[src/rtl/cpu_multicycle.sv]
// Multicycle 16-bit Simple-ISA core: FETCH/FWAIT/DECODE/EXEC/MEM/MWAIT sequencer
// driving an Avalon-style bus that may stall (waitrequest) and return reads late.
module cpu_multicycle #(
  parameter logic [15:0] RESET_PC        = 16'h0000,
  parameter int          NREGS           = 8,
  parameter int          MAX_OUTSTANDING = 1
) (
  input  logic        clk,
  input  logic        reset,
  output logic [15:0] o_mem_addr,
  output logic        o_mem_rd,
  output logic        o_mem_wr,
  output logic [15:0] o_mem_wrdata,
  input  logic        i_mem_waitrequest,
  input  logic [15:0] i_mem_rddata,
  input  logic        i_mem_rdvalid,
  output logic [15:0] o_pc
);

  typedef enum logic [2:0] {FETCH, FWAIT, DECODE, EXEC, MEM, MWAIT} state_t;

  localparam logic [4:0] OP_MV    = 5'b00000;
  localparam logic [4:0] OP_ADD   = 5'b00001;
  localparam logic [4:0] OP_SUB   = 5'b00010;
  localparam logic [4:0] OP_CMP   = 5'b00011;
  localparam logic [4:0] OP_LD    = 5'b00100;
  localparam logic [4:0] OP_ST    = 5'b00101;
  localparam logic [4:0] OP_MVI   = 5'b10000;
  localparam logic [4:0] OP_ADDI  = 5'b10001;
  localparam logic [4:0] OP_SUBI  = 5'b10010;
  localparam logic [4:0] OP_CMPI  = 5'b10011;
  localparam logic [4:0] OP_MVHI  = 5'b10110;
  localparam logic [4:0] OP_JR    = 5'b01000;
  localparam logic [4:0] OP_JZR   = 5'b01001;
  localparam logic [4:0] OP_JNR   = 5'b01010;
  localparam logic [4:0] OP_CALLR = 5'b01100;
  localparam logic [4:0] OP_J     = 5'b11000;
  localparam logic [4:0] OP_JZ    = 5'b11001;
  localparam logic [4:0] OP_JN    = 5'b11010;
  localparam logic [4:0] OP_CALL  = 5'b11100;

  localparam logic [2:0] LINK_REG = 3'(NREGS - 1);

  state_t      state, state_nx;
  logic [15:0] pc;
  logic [15:0] ir;
  logic [15:0] opa, opb;
  logic [15:0] rf [NREGS];
  logic        flag_n, flag_z;

  logic [4:0]  op;
  logic [2:0]  rx, ry;
  logic [15:0] imm8, imm_off, pc_plus2, br_target;
  logic        is_ld, is_st;

  assign op        = ir[4:0];
  assign rx        = ir[7:5];
  assign ry        = ir[10:8];
  assign imm8      = {{8{ir[15]}}, ir[15:8]};
  assign imm_off   = {{4{ir[15]}}, ir[15:5], 1'b0};
  assign pc_plus2  = pc + 16'd2;
  assign br_target = pc_plus2 + imm_off;
  assign is_ld     = (op == OP_LD);
  assign is_st     = (op == OP_ST);

  logic [15:0] alu_res;
  logic [15:0] target;
  logic        wr_en, set_flags, link_en, take;

  // Execute-stage datapath; operands come from opa/opb so self-referencing
  // instructions always see the pre-write register value.
  always_comb begin
    alu_res   = '0;
    target    = opa;
    wr_en     = 1'b0;
    set_flags = 1'b0;
    link_en   = 1'b0;
    take      = 1'b0;
    case (op)
      OP_MV:    begin alu_res = opb;        wr_en = 1'b1; end
      OP_ADD:   begin alu_res = opa + opb;  wr_en = 1'b1; set_flags = 1'b1; end
      OP_SUB:   begin alu_res = opa - opb;  wr_en = 1'b1; set_flags = 1'b1; end
      OP_CMP:   begin alu_res = opa - opb;  set_flags = 1'b1; end
      OP_MVI:   begin alu_res = imm8;       wr_en = 1'b1; end
      OP_ADDI:  begin alu_res = opa + imm8; wr_en = 1'b1; set_flags = 1'b1; end
      OP_SUBI:  begin alu_res = opa - imm8; wr_en = 1'b1; set_flags = 1'b1; end
      OP_CMPI:  begin alu_res = opa - imm8; set_flags = 1'b1; end
      OP_MVHI:  begin alu_res = {ir[15:8], opa[7:0]}; wr_en = 1'b1; end
      OP_JR:    take = 1'b1;
      OP_JZR:   take = flag_z;
      OP_JNR:   take = flag_n;
      OP_CALLR: begin take = 1'b1; link_en = 1'b1; end
      OP_J:     begin take = 1'b1;   target = br_target; end
      OP_JZ:    begin take = flag_z; target = br_target; end
      OP_JN:    begin take = flag_n; target = br_target; end
      OP_CALL:  begin take = 1'b1; link_en = 1'b1; target = br_target; end
      default:  ;
    endcase
  end

  always_ff @(posedge clk or negedge reset) begin
    if (!reset) state <= FETCH;
    else        state <= state_nx;
  end

  logic        bus_rd, bus_wr;
  logic [15:0] bus_addr, bus_wrdata;

  // Sequencer and bus request generation; requests are held untouched while stalled.
  always_comb begin
    state_nx   = state;
    bus_rd     = 1'b0;
    bus_wr     = 1'b0;
    bus_addr   = pc;
    bus_wrdata = '0;
    case (state)
      FETCH: begin
        bus_rd = 1'b1;
        if (!i_mem_waitrequest) state_nx = i_mem_rdvalid ? DECODE : FWAIT;
      end
      FWAIT:  if (i_mem_rdvalid) state_nx = DECODE;
      DECODE: state_nx = EXEC;
      EXEC:   state_nx = (is_ld || is_st) ? MEM : FETCH;
      MEM: begin
        bus_addr = opb;
        if (is_st) begin
          bus_wr     = 1'b1;
          bus_wrdata = opa;
        end else begin
          bus_rd = 1'b1;
        end
        if (!i_mem_waitrequest) state_nx = is_st ? FETCH : MWAIT;
      end
      MWAIT:  if (i_mem_rdvalid) state_nx = FETCH;
      default: state_nx = FETCH;
    endcase
  end

  // Strobes are gated by reset so they drop the instant reset asserts.
  assign o_mem_rd     = bus_rd & reset;
  assign o_mem_wr     = bus_wr & reset;
  assign o_mem_addr   = bus_addr;
  assign o_mem_wrdata = bus_wrdata;
  assign o_pc         = pc;

  always_ff @(posedge clk or negedge reset) begin
    if (!reset) begin
      pc     <= RESET_PC;
      ir     <= '0;
      opa    <= '0;
      opb    <= '0;
      flag_n <= 1'b0;
      flag_z <= 1'b0;
      for (int i = 0; i < NREGS; i++) rf[i] <= '0;
    end else begin
      case (state)
        FETCH:  if (!i_mem_waitrequest && i_mem_rdvalid) ir <= i_mem_rddata;
        FWAIT:  if (i_mem_rdvalid) ir <= i_mem_rddata;
        DECODE: begin
          opa <= rf[rx];
          opb <= rf[ry];
        end
        EXEC: begin
          if (wr_en) rf[rx] <= alu_res;
          if (link_en) rf[LINK_REG] <= pc_plus2;
          if (set_flags) begin
            flag_n <= alu_res[15];
            flag_z <= (alu_res == 16'd0);
          end
          pc <= take ? target : pc_plus2;
        end
        MWAIT:  if (i_mem_rdvalid) rf[rx] <= i_mem_rddata;
        default: ;
      endcase
    end
  end

  assert property (@(posedge clk) (NREGS == 8) && (MAX_OUTSTANDING == 1));
  assert property (@(posedge clk) disable iff (!reset) !(o_mem_rd && o_mem_wr));
  assert property (@(posedge clk) disable iff (!reset)
                   ((o_mem_rd || o_mem_wr) && i_mem_waitrequest)
                   |=> ($stable(o_mem_addr) && $stable(o_mem_wrdata)));

endmodule

[config.mk]
export PLATFORM = asap7
export DESIGN_NAME = cpu_multicycle
export DESIGN_NICKNAME = d
export VERILOG_FILES = /design/src/rtl/cpu_multicycle.sv
export SDC_FILE = /design/constraint.sdc
export NUM_CORES = 1
export LEC_CHECK = 0
export BUFFER_PORTS_ARGS = -buffer_cell BUFx2_ASAP7_75t_R
export CAP_MARGIN = 20
export CORE_MARGIN = 2.5
export CORE_UTILIZATION = 45
export CORNER = BC
export DETAILED_ROUTE_END_ITERATION = 10
export PLACE_DENSITY = 0.63
export SLEW_MARGIN = 15
export SYNTH_ARGS = -nofsm -noshare
export SYNTH_HDL_FRONTEND = slang
export SYNTH_SLANG_ARGS = --single-unit
[constraint.sdc]
# times in ps, capacitances in fF
create_clock -name clk -period 580 [get_ports clk]
set_input_delay 116 -clock clk [delete_from_list [all_inputs] [get_ports clk]]
set_output_delay 116 -clock clk [all_outputs]
set_load 2 [all_outputs]
* After elaboration in Yosys (flattened, before gate mapping)
Cells that the tools add are included.
W data, S select, Z words.
** Storage, ports and cells
- Register bits :: 197
- Bits of input ports :: 20
- Output and inout bits :: 50
- Word-level logic and storage cells :: 120
** Operators by class
- Add/subtract/negate cells :: 6
- $lt $le $gt $ge :: 3
- Equality and inequality tests :: 30
- Multiplexer cells :: 39
- Bitwise gates (word level) :: 4
- Reduce and logical (&&, ||, !) cells :: 23
** Operator list (count)
- $bwmux W128 :: 2
- $mux W128 :: 2
- $pmux W128 S2 :: 1
- $mux W16 :: 13
- $pmux W16 S7 :: 1
- $bmux W16 S3 :: 2
- $add A16 B16 Y16 :: 3
- $demux W16 S3 :: 1
- $eq A5 B5 Y1 const B :: 9
- $pmux W16 S2 :: 1
- $sub A16 B16 Y16 :: 2
- $eq A5 B4 Y1 const B :: 4
- $mux W3 :: 6
- $pmux W3 S6 :: 1
- $add A16 B2 Y16 const B :: 1
- $logic_not A16 Y1 :: 1
- $ne A2 B2 Y1 const B :: 6
- $eq A5 B2 Y1 const B :: 2
- $eq A5 B3 Y1 const B :: 2
- $reduce_or A2 Y1 :: 5
- $reduce_and A3 Y1 :: 3
- $ge A4 B4 Y1 const B :: 2
- $not A3 Y4 :: 2
- $reduce_or A4 Y1 :: 2
- 21 further kinds :: 31

* Depth between registers and ports, before layout
Gate-level depths: netlist (run 1).
- Word-level depth :: 9
- Depth in mapped cells :: 20
- Mapped depth without buffers :: 18

* Least setup slack after synthesis (run 1)
Ideal clock, no wire load.
- Path type :: register to register
- Start point :: register ir[5]
- End point :: register pc[13] (netlist: o_pc[13])
- Library setup time :: 14.9 ps
- Data arrival time :: 404.4 ps
- Required time :: 565.1 ps
- Setup slack :: 160.8 ps
- Stages on the path, launching flop included :: 21
- Path buffers :: 2
- Period minus slack after synthesis :: 419.2 ps
- Cell sequence :: DFFASRHQNx1 -> BUFx2 -> INVx1 -> BUFx2 -> AND2x2 -> FAx1 -> INVx1 -> FAx1 -> FAx1 -> INVx1 -> MAJx2 -> AO221x1 -> AO32x1 -> MAJx2 -> MAJx2 -> NOR2x1 -> AND3x1 -> AO21x1 -> XOR2x2 -> AO21x1 -> AO22x1
** Between the ends
- Cells in the longest elaborated chain, start to end :: 3
** RTL lines
- start, declared :: RTL line 46 : logic [15:0] ir;
- start signal, assigned :: RTL line 157 : FETCH: if (!i_mem_waitrequest && i_mem_rdvalid) ir <= i_mem_rddata;
- start signal, assigned :: RTL line 158 : FWAIT: if (i_mem_rdvalid) ir <= i_mem_rddata;
- $add A16 B16 Y16 :: RTL line 62 : assign br_target = pc_plus2 + imm_off;
- $mux W16 :: RTL line 79 : case (op)
- $mux W16 :: RTL line 170 : pc <= take ? target : pc_plus2;
- end signal, assigned :: RTL line 170
- end, declared :: RTL line 45 : logic [15:0] pc;
No other way between the ends.
A chain may end at the register's enable or synchronous reset.

* Worst setup path in the final report (run 1)
- Start point :: register ir[1]
- End point :: register flag_z
** Between the ends
- Cells in the longest elaborated chain, start to end :: 4
- Elaborated cells on any way between the ends :: 16
- Those cells by class :: eq/ne (8); mux (2); reduce/logical (6)
** RTL lines
- $eq A5 B2 Y1 (tied with other cells) :: RTL line 79
- $reduce_or A2 Y1 (no source line) / $reduce_or A6 Y1 (equally long branches)
- $pmux W16 S7 / $mux W1 (equally long branches) :: RTL line 79
- $logic_not A16 Y1 / $reduce_and A2 Y1 (equally long branches)
- end signal, assigned :: RTL line 168 : flag_z <= (alu_res == 16'd0);
- end, declared :: RTL line 49 : logic flag_n, flag_z;
Several ways; a longest one is shown, not always the timed one.

==> impl_metrics.env, run 1 <==
export IMPL_status="finished, final reports clean"
export IMPL_crit_path_start_kind="flip-flop"
export IMPL_cts_resized=0
export IMPL_synth_top_area_share_pct=34.71
export IMPL_cts_hold_buf=0
export IMPL_fin_crit_sh_pct=79.58
export IMPL_hold_class="flip-flop to flip-flop"
export IMPL_grt_pass1_vias=14400
export IMPL_wirelength_um=6515
export IMPL_synthDistinctLibCells=50
export IMPL_path_buf_inv=1
export IMPL_synth_top_area_cell="DFFASRHQNx1"
export IMPL_slowest_delay_ps=75
export IMPL_drv_cap=0
export IMPL_netlist_top_cells_area="DFFASRHQNx1, AO21x1, NOR2x1"
export IMPL_ff2ff_setup_slack_ps=118
export IMPL_drtAntennaViolNets=0
export IMPL_vias=17300
export IMPL_final_util_pct=49.50
export IMPL_power_share_sequential_pct=25.0
export IMPL_rsz0062_at_grt="no"
export IMPL_clock_latency_ps=66
export IMPL_synth_seq_cells=197
export IMPL_fin_setup_tns_ps=0
export IMPL_worstMarginPinSlew_ps=239.9
export IMPL_power_frac_comb_pct=64.7
export IMPL_grt_pass1_wl_um=9341
export IMPL_die_w_um=26.87
export IMPL_dr_wl_m3_um=3176
export IMPL_yosysSeqAreaShare_pct=34.71
export IMPL_p_clk_share_pct=10.3
export IMPL_synthArstFlopShare_pct=100.0
export IMPL_m2_length_um=2332
export IMPL_route_detailed_drc=0
export IMPL_crit_family="simple AND/OR/NAND/NOR gates"
export IMPL_setup_viol=0
export IMPL_slowest_stage="DFFASRHQNx1"
export IMPL_fin_worst_skew_ps=8.008
export IMPL_irDropWorstVdd_mv=7.474
export IMPL_synthesis_area_per_instance_um2=0.1339
export IMPL_cts_tree="done"
export IMPL_io_pin_count=70
export IMPL_synth_main_ff_cell="DFFASRHQNx1"
export IMPL_r2r_cells=12
export IMPL_r2r_end="flag_z"
export IMPL_die_h_um=26.87
export IMPL_max_slew_margin_rel_pct=25.02
export IMPL_wl_m4_um=859
export IMPL_min_period_ps=461.5
export IMPL_root_buffer="BUFx8"
export IMPL_dieArea_um2=721.8
export IMPL_place_congestion=0.6154
export IMPL_fmax_mhz=2167
export IMPL_hp_start="o_pc[15]"
export IMPL_p_leak_nw=124.4
export IMPL_initial_core_util_pct=45.66
export IMPL_crit_chain="INVx1 > AND3x1 > AOI221x1 > AO32x1 > OR4x1 > AO21x1 > AND3x1 > OR5x1 > AND4x1 > OR3x1 > OR5x1 > OAI21x1"
export IMPL_ys_top_cells_by_count="AO21x1, DFFASRHQNx1, NOR2x1, BUFx2, OA21x2"
export IMPL_post_drt_wl_per_cell_um=3.353
export IMPL_synth_cells=1607
export IMPL_path_class="flip-flop to flip-flop"
export IMPL_fp_row_count=80
export IMPL_switching_share_pct=45.01
export IMPL_drive_gt1_share_pct=28.77
export IMPL_numCtsBuffers=17
export IMPL_syn_area_um2=215.2
export IMPL_slew_viol_final=0
export IMPL_first_pass_iters=4
export IMPL_clkTransAtPathRegs_ps=13
export IMPL_first_iter_violations=457
export IMPL_r2r_start="ir[1]"
export IMPL_layout_nets=1794
export IMPL_port_buffers=69
export IMPL_critPathMaxFanout=13
export IMPL_holdPathEnd="o_pc[15]"
export IMPL_grt_max_degree=90
export IMPL_coreArea_um2=471.2
export IMPL_gr_total_overflow=0
export IMPL_diodes=0
export IMPL_dpl_hpwl_um=4545
export IMPL_cts_htree_levels=4
export IMPL_hold_depth=1
export IMPL_powerDensity_nw_per_um2=22220
export IMPL_yosysMostFrequentCell="AO21x1"
export IMPL_syn_to_final_growth_pct=8.410
export IMPL_ys_warn_count=1
export IMPL_postCtsSetupRepairBufs=0
export IMPL_cts_sink_count=197
export IMPL_p_int_mw=2.849
export IMPL_viasPerCell=8.901
export IMPL_cp_arrival_ps=508
export IMPL_final_hold_viol_count=0
export IMPL_clockBufferDepth=2
export IMPL_grt_usage_pct=10.49
export IMPL_power_switching_mw=2.332
export IMPL_end_kind="flip-flop"
export IMPL_critPathRequiredTime_ps=627
power by group through the flow:
stage,logic [mW],clock network (mW),registers (mW)
5_1_grt,3.45,0.554,1.31
2_1_floorplan,3.06,0,1.10
6_report,3.35,0.534,1.29
3_5_place_dp,3.29,0,1.30
3_3_place_gp,3.28,0,1.30
4_1_cts,3.31,0.538,1.29
flip-flops by register name, summed over array words and instances (netlist names):
register  cells
ir           16
flag_z        1
opa          16
o_pc         16
state         3
opb          16
rf          128
flag_n        1
kinds of logic (layout without fill, tap and decap cells):
group | Yosys count | after routing | share of synthesized area [%]
AND/OR/NAND/NOR | 502 | 502 | 21.10
buffers and inverters | 220 | 200 | 6.668
AO/OA/AOI/OAI | 592 | 592 | 30.66
XOR/XNOR | 66 | 66 | 4.933
adder cells (fa/ha/maj) | 29 | 29 | 1.904
flip-flops | 197 | 197 | 34.71
other | 1 | 197 | 0.02033
through the flow:
| stage | power, mW | hold WS (ps) | area, um2 | instances | worst slack [ps] |
|---|---|---|---|---|---|
| finish | 5.182 | 38.95 | 233.3 | 1943 | 118.5 |
| global route | 5.317 | 40.54 | 233.3 | 1943 | 113.9 |
| CTS | 5.134 | 38.56 | 232.9 | 1942 | 128.7 |
| detailed placement | 4.591 | 38.37 | 224.8 | 1910 | 134.1 |
| global placement | 4.573 | 38.59 | 224.5 | 1909 | 138.3 |
| floorplan | 4.158 | 37.30 | 223.7 | 1803 | 160.8 |
how the worst max path moves through the flow:
stage | from | end | depth (start not counted)
detailed placement | ir[1] | flag_z | 12
floorplan | ir[5] | o_pc[13] | 20
CTS | state[0] | o_mem_addr[11] | 5
finish | ir[1] | flag_z | 12
global placement | ir[1] | flag_z | 12
global route | ir[1] | flag_z | 12
cells in the final DEF (no fill, tap or decap), types with 4 or more instances in the layout:
cell type | netlist | final
AO21x1 | 258 | 258
DFFASRHQNx1 | 197 | 197
TIEHIx1 | 1 | 197
NOR2x1 | 171 | 171
OA21x2 | 77 | 77
INVx1 | 72 | 72
BUFx2 | 134 | 70
NAND2x1 | 67 | 67
AND2x2 | 64 | 64
OR3x1 | 58 | 58
XNOR2x2 | 54 | 54
AND3x1 | 53 | 53
AO221x1 | 45 | 45
AOI21x1 | 41 | 41
OR2x2 | 38 | 38
OA211x2 | 37 | 37
OA22x2 | 31 | 31
OA222x2 | 27 | 27
OAI21x1 | 25 | 25
MAJx2 | 25 | 25
AND4x1 | 23 | 23
BUFx3 | 9 | 22
BUFx16f | 0 | 17
OAI22x1 | 13 | 13
XOR2x2 | 10 | 10
AO32x1 | 9 | 9
OR4x1 | 8 | 8
OR5x1 | 8 | 8
AO21x2 | 8 | 8
AO22x1 | 4 | 4
FAx1 | 4 | 4
metal layers:
metal | global-route usage (%) | part of all wire [%] | vias to the layer above
M7 | 0 | 0 | -
M6 | 0 | 0 | 0
M5 | 2.022 | 2.3 | 0
M4 | 3.641 | 13 | 133
M3 | 21.00 | 49 | 1445
M2 | 24.41 | 36 | 9855
M1 | - | - | 5862
cell type report:
| cell class | count | area (um2) |
|---|---|---|
| inverters | 73 | 3.208 |
| tie cells | 197 | 8.617 |
| clock inverters | 12 | 2.537 |
| multi-input cells | 1189 | 126.1 |
| well taps | 160 | 4.666 |
| flip-flops and latches | 197 | 74.68 |
| fillers | 2434 | 238.0 |
| repair buffers | 95 | 7.829 |
| clock buffers | 20 | 5.628 |
Note: power is estimated with default switching activity, not from simulation.
==> inputs of run 2 (changes only) <==
--- a/config.mk
+++ b/config.mk
@@ -5,6 +5,7 @@
 export SDC_FILE = /design/constraint.sdc
 export NUM_CORES = 1
 export LEC_CHECK = 0
+export ABC_AREA = 1
 export BUFFER_PORTS_ARGS = -buffer_cell BUFx2_ASAP7_75t_R
 export CAP_MARGIN = 20
 export CORE_MARGIN = 2.5
==> constraint.sdc (replaced) <==
# times in ps, capacitances in fF
create_clock -name clk -period 470 [get_ports clk]
set_input_delay 94 -clock clk [delete_from_list [all_inputs] [get_ports clk]]
set_output_delay 94 -clock clk [all_outputs]
set_load 2 [all_outputs]
==> impl_metrics.env, run 2 <==
export IMPL_status="finished, final reports clean"
export IMPL_synthesis_area_per_instance_um2=0.1223
export IMPL_cts_resized=0
export IMPL_fillCellCount=2781
export IMPL_fin_worst_skew_ps=6.480
export IMPL_worstMarginPinSlew_ps=197.9
export IMPL_grt_pass1_wl_um=10760
export IMPL_yosysSeqAreaShare_pct=31.61
export IMPL_setup_ws_ps=25.65
export IMPL_crit_path_start_kind="flip-flop"
export IMPL_grt_pass1_vias=16790
export IMPL_synth_top_area_cell="DFFASRHQNx1"
export IMPL_final_common_cell="AO21x1"
export IMPL_clockBufferDepth=2
export IMPL_netlist_top_cells_area="DFFASRHQNx1, AO21x1, NOR2x1"
export IMPL_cp_common_cell="INVx1"
export IMPL_postCtsSetupRepairBufs=0
export IMPL_ys_top_cells_by_count="AO21x1, INVx1, DFFASRHQNx1, NOR2x1, NAND2x1"
export IMPL_place_congestion=0.6372
export IMPL_setup_viol=0
export IMPL_max_slew_margin_rel_pct=38.16
export IMPL_top_register="rf"
export IMPL_cp_arrival_ps=350
export IMPL_final_util_pct=49.79
export IMPL_layout_nets=2166
export IMPL_layout_common_cells="AO21x1, INVx1, DFFASRHQNx1, TIEHIx1, NOR2x1"
export IMPL_coreArea_um2=518.1
export IMPL_synth_seq_cells=197
export IMPL_final_hold_viol_count=0
export IMPL_dp_cells=2291
export IMPL_cts_htree_levels=4
export IMPL_gr_total_overflow=0
export IMPL_critPathRequiredTime_ps=376
export IMPL_synthArstFlopShare_pct=100.0
export IMPL_initial_core_util_pct=45.60
export IMPL_min_period_ps=444.4
export IMPL_post_drt_wl_per_cell_um=3.260
export IMPL_dp_slack_ps=44.48
export IMPL_crit_chain="BUFx3 > INVx1 > AND3x1 > INVx1 > NOR2x1 > AND2x2 > BUFx2"
export IMPL_place_area_um2=249.8
export IMPL_first_iter_violations=447
export IMPL_fin_crit_sh_pct=94.54
export IMPL_crit_family="simple AND/OR/NAND/NOR gates"
export IMPL_grt_usage_pct=11.54
export IMPL_cts_sink_count=197
export IMPL_clock_latency_ps=65
export IMPL_drtAntennaViolNets=0
export IMPL_ys_warn_count=1
export IMPL_slowest_delay_ps=61
export IMPL_synthDistinctLibCells=46
export IMPL_power_mw=6.263
export IMPL_cts_tree="done"
export IMPL_rsz0062_at_grt="no"
export IMPL_dieArea_um2=779.1
export IMPL_p_leak_nw=135.7
export IMPL_syn_area_um2=236.3
export IMPL_path_class="flip-flop to output pin"
export IMPL_hold_class="flip-flop to flip-flop"
export IMPL_wirelength_um=7573
export IMPL_slew_viol_final=0
export IMPL_syn_to_final_growth_pct=9.177
export IMPL_largest_register_ffs=128
export IMPL_root_buffer="BUFx8"
export IMPL_port_buffers=69
export IMPL_synth_top_area_share_pct=31.61
export IMPL_route_detailed_drc=0
export IMPL_grt_max_degree=103
export IMPL_critPathMaxFanout=18
export IMPL_viasPerCell=8.442
export IMPL_io_pin_count=70
export IMPL_powerDensity_nw_per_um2=24280
export IMPL_slowest_stage="NOR2x1"
export IMPL_clkTransAtPathRegs_ps=13
export IMPL_post_layout_nonfiller_instances=2323
export IMPL_irDropWorstVdd_mv=6.723
export IMPL_diodes=0
export IMPL_synth_main_ff_cell="DFFASRHQNx1"
export IMPL_synth_cells=1932
export IMPL_fin_hold_ws_ps=40.18
export IMPL_drive_gt1_share_pct=18.89
export IMPL_dpl_hpwl_um=5529
export IMPL_fmax_mhz=2250
export IMPL_cts_hold_buf=0
export IMPL_die_w_um=27.91
export IMPL_final_area_um2=257.9
export IMPL_fin_setup_tns_ps=0
export IMPL_fp_row_count=84
export IMPL_yosysMostFrequentCell="AO21x1"
export IMPL_end_kind="output pin"
export IMPL_die_h_um=27.91
export IMPL_numCtsBuffers=17
export IMPL_first_pass_iters=4
export IMPL_drv_cap=0
export IMPL_path_buf_inv=4
export IMPL_vias=19610
run 2: worst register-to-register path: cells and delay by family, from the launching register on:
family                     cells  stage delay, ps
buffers and inverters          3              46
DFF                            1              62
adders and majority gates      1              30
AOI/OAI and AO/OA              8             150
and+or+nand+nor                7             134
run 2: power breakdown:
| group | total, mW | switching [mW] | internal [mW] |
|---|---|---|---|
| logic | 4.31 | 2.65 | 1.66 |
| registers | 1.27 | 0.316 | 0.954 |
| clock network | 0.684 | 0.313 | 0.371 |
run 2: final cells by class:
class | instances | area, um2 | share of cell area [%]
Inverter | 262 | 11.69 | 4.533
Multi-Input combinational cell | 1353 | 140.8 | 54.60
Tap cell | 168 | 4.899 | 1.899
Timing Repair Buffer | 114 | 9.113 | 3.533
Clock inverter | 13 | 2.435 | 0.9440
Clock buffer | 19 | 5.657 | 2.193
Sequential cell | 197 | 74.68 | 28.95
Tie cell | 197 | 8.617 | 3.341
run 2: worst paths after layout:
path / startpoint / to / slack, ps / cells after the start
worst min-delay path: o_pc[5] / o_pc[5] / 40 / 1
min in group asynchronous: reset / opa[12] / 52 / 1
worst min register to register: o_pc[5] / o_pc[5] / 40 / 1
worst max-delay path: state[2] / o_mem_wrdata[3] / 26 / 7
worst max register to register: ir[2] / rf[126] / 31 / 19
max in group asynchronous: reset / rf[96] / 275 / 2
run 2: logic make-up (layout without fill, tap and decap cells):
| logic type | after synthesis | after routing | synth area share [%] |
|---|---|---|---|
| compound gates | 691 | 691 | 31.46 |
| simple gates | 614 | 614 | 24.86 |
| buf+inv | 381 | 408 | 8.757 |
| flops | 197 | 197 | 31.61 |
| xor+xnor | 40 | 40 | 2.728 |
| fa+ha+maj | 8 | 8 | 0.5678 |
| other cells | 1 | 197 | 0.01851 |
run 2: metal layers:
layer | up-vias | routed length (um) | global-route usage, %
M5 | 2 | 227 | 2.687
M2 | 10930 | 2531 | 25.55
M3 | 1736 | 3739 | 23.64
M6 | 0 | 2 | 0
M4 | 172 | 1071 | 4.173
M7 | - | 0 | 0
M1 | 6769 | - | -
==> inputs of run 3 (changes only) <==
--- a/config.mk
+++ b/config.mk
@@ -8,7 +8,7 @@
 export ABC_AREA = 1
 export BUFFER_PORTS_ARGS = -buffer_cell BUFx2_ASAP7_75t_R
 export CAP_MARGIN = 20
-export CORE_MARGIN = 2.5
+export CORE_MARGIN = 1.5
 export CORE_UTILIZATION = 45
 export CORNER = BC
 export DETAILED_ROUTE_END_ITERATION = 10
==> impl_metrics.env, run 3 (synthesis results as in run 2) <==
export IMPL_final_hold_viol_count=0
export IMPL_hold_class="input pin to async pin"
export IMPL_rsz0062_at_grt="no"
export IMPL_p_clk_share_pct=11.3
export IMPL_grt_pass1_vias=17030
export IMPL_grt_usage_pct=13.19
export IMPL_cts_tree="done"
export IMPL_p_leak_nw=136.1
export IMPL_dp_cells=2291
export IMPL_die_w_um=25.91
export IMPL_r2r_end="rf[105]"
export IMPL_layout_common_cells="AO21x1, INVx1, DFFASRHQNx1, TIEHIx1, NOR2x1"
export IMPL_critPathMaxFanout=10
export IMPL_place_congestion=0.6535
export IMPL_status="finished, final reports clean"
export IMPL_grt_max_degree=83
export IMPL_clockBufferDepth=2
export IMPL_path_class="flip-flop to flip-flop"
export IMPL_coreArea_um2=519.3
export IMPL_cts_hold_buf=0
export IMPL_min_period_ps=450.4
export IMPL_dpl_hpwl_um=5512
export IMPL_power_frac_comb_pct=68.4
export IMPL_power_share_sequential_pct=20.3
export IMPL_slew_viol_final=0
export IMPL_io_pin_count=70
export IMPL_diodes=0
export IMPL_irDropWorstVdd_mv=6.616
export IMPL_setup_worst_path_start="ir[1]"
export IMPL_crit_end="rf[105]"
export IMPL_post_layout_nonfiller_instances=2323
export IMPL_dp_slack_ps=39.97
export IMPL_largest_register_ffs=128
export IMPL_fin_crit_sh_pct=95.82
export IMPL_route_detailed_drc=0
export IMPL_worstMarginPinSlew_ps=193.9
export IMPL_max_slew_margin_rel_pct=39.40
export IMPL_drive_gt1_share_pct=18.89
export IMPL_port_buffers=69
export IMPL_gr_total_overflow=0
export IMPL_top_register="rf"
export IMPL_power_switching_mw=3.300
export IMPL_powerDensity_nw_per_um2=24320
export IMPL_drtAntennaViolNets=0
export IMPL_dieArea_um2=671.5
export IMPL_setup_viol=0
export IMPL_cts_htree_levels=4
export IMPL_fmax_mhz=2220
export IMPL_syn_to_final_growth_pct=9.578
export IMPL_numCtsBuffers=17
export IMPL_die_h_um=25.91
export IMPL_drv_cap=0
export IMPL_grt_pass1_wl_um=10740
export IMPL_fin_worst_skew_ps=8.723
export IMPL_post_drt_wl_per_cell_um=3.214
export IMPL_cts_resized=0
export IMPL_switching_share_pct=52.41
export IMPL_end_kind="flip-flop"
export IMPL_wirelength_um=7466
export IMPL_clock_latency_ps=66
export IMPL_layout_nets=2166
export IMPL_cts_sink_count=197
export IMPL_power_mw=6.297
export IMPL_root_buffer="BUFx8"
export IMPL_final_common_cell="AO21x1"
export IMPL_first_iter_violations=625
export IMPL_r2r_cells=19
export IMPL_r2r_start="ir[1]"
export IMPL_vias=19780
export IMPL_cp_arrival_ps=497
export IMPL_p_int_mw=2.997
export IMPL_fin_hold_ws_ps=34.61
export IMPL_crit_path_start_kind="flip-flop"
export IMPL_ff2ff_setup_slack_ps=20
export IMPL_postCtsSetupRepairBufs=0
export IMPL_first_pass_iters=5
export IMPL_initial_core_util_pct=45.50
export IMPL_critPathRequiredTime_ps=517
export IMPL_fp_row_count=84
export IMPL_setup_ws_ps=19.63
export IMPL_fin_setup_tns_ps=0
export IMPL_viasPerCell=8.513
export IMPL_clkTransAtPathRegs_ps=13
[run 3: cell count changes in the layout (fill, tap and decap cells not counted), sizes merged]
cell and change:
BUF +1, CKINVDC +3, INV -4
[run 3: through the flow]
step,utilization [%],cell area [um2]
final,49.85,258.9
after global routing,49.85,258.9
after CTS,49.85,258.9
after detailed placement,48.11,249.8
after global placement,48.11,249.8
after floorplan,-,244.8
[run 3: worst min-delay path by stage]
stage                     startpoint  slack [ps]  endpoint
after detailed placement     rf[111]          39   rf[111]
after global placement       rf[111]          39   rf[111]
final                          reset          35  o_pc[12]
after floorplan              rf[111]          38   rf[111]
after global routing           reset          30  o_pc[12]
after CTS                      reset          39  o_pc[12]
[run 3: power by group through the flow]
stage / Sequential, mW / Clock (mW) / Combinational (mW)
6_report: 1.28 / 0.710 / 4.31
4_1_cts: 1.27 / 0.714 / 4.24
5_1_grt: 1.29 / 0.733 / 4.43
3_3_place_gp: 1.28 / 0 / 4.21
3_5_place_dp: 1.28 / 0 / 4.23
2_1_floorplan: 1.16 / 0 / 3.72
[run 3: layer usage]
layer  vias up  wire [um]  track usage, %
M7           -          0               0
M2       11100       2604           30.50
M1        6769          -               -
M5           5        157           2.292
M3        1758       3648           26.82
M6           0          8               0
M4         142       1048           4.549
[run 3: layout make-up]
class / instances / area [um2]
Clock inverter: 12 / 3.091
Multi-Input combinational cell: 1353 / 140.8
Timing Repair Buffer: 114 / 9.113
Tie cell: 197 / 8.617
Fill cell: 2743 / 260.4
Clock buffer: 20 / 5.949
Tap cell: 168 / 4.899
Inverter: 262 / 11.69
Sequential cell: 197 / 74.68
[run 3: critical path: stages, from the launching register on]
cell	delay [ps]
DFFASRHQNx1	69
INVx5	18
NAND2x1	16
NOR2x2	27
INVx3	24
NOR2x1	14
NOR2x1	22
NAND2x1	18
NOR2x1	13
INVx1	13
OAI21x1	14
OAI21x1	24
NAND3x1	18
NAND2x1	18
INVx1	9
NAND2x1	10
AOI21x1	17
NAND2x1	31
AND3x1	25
AO21x1	12
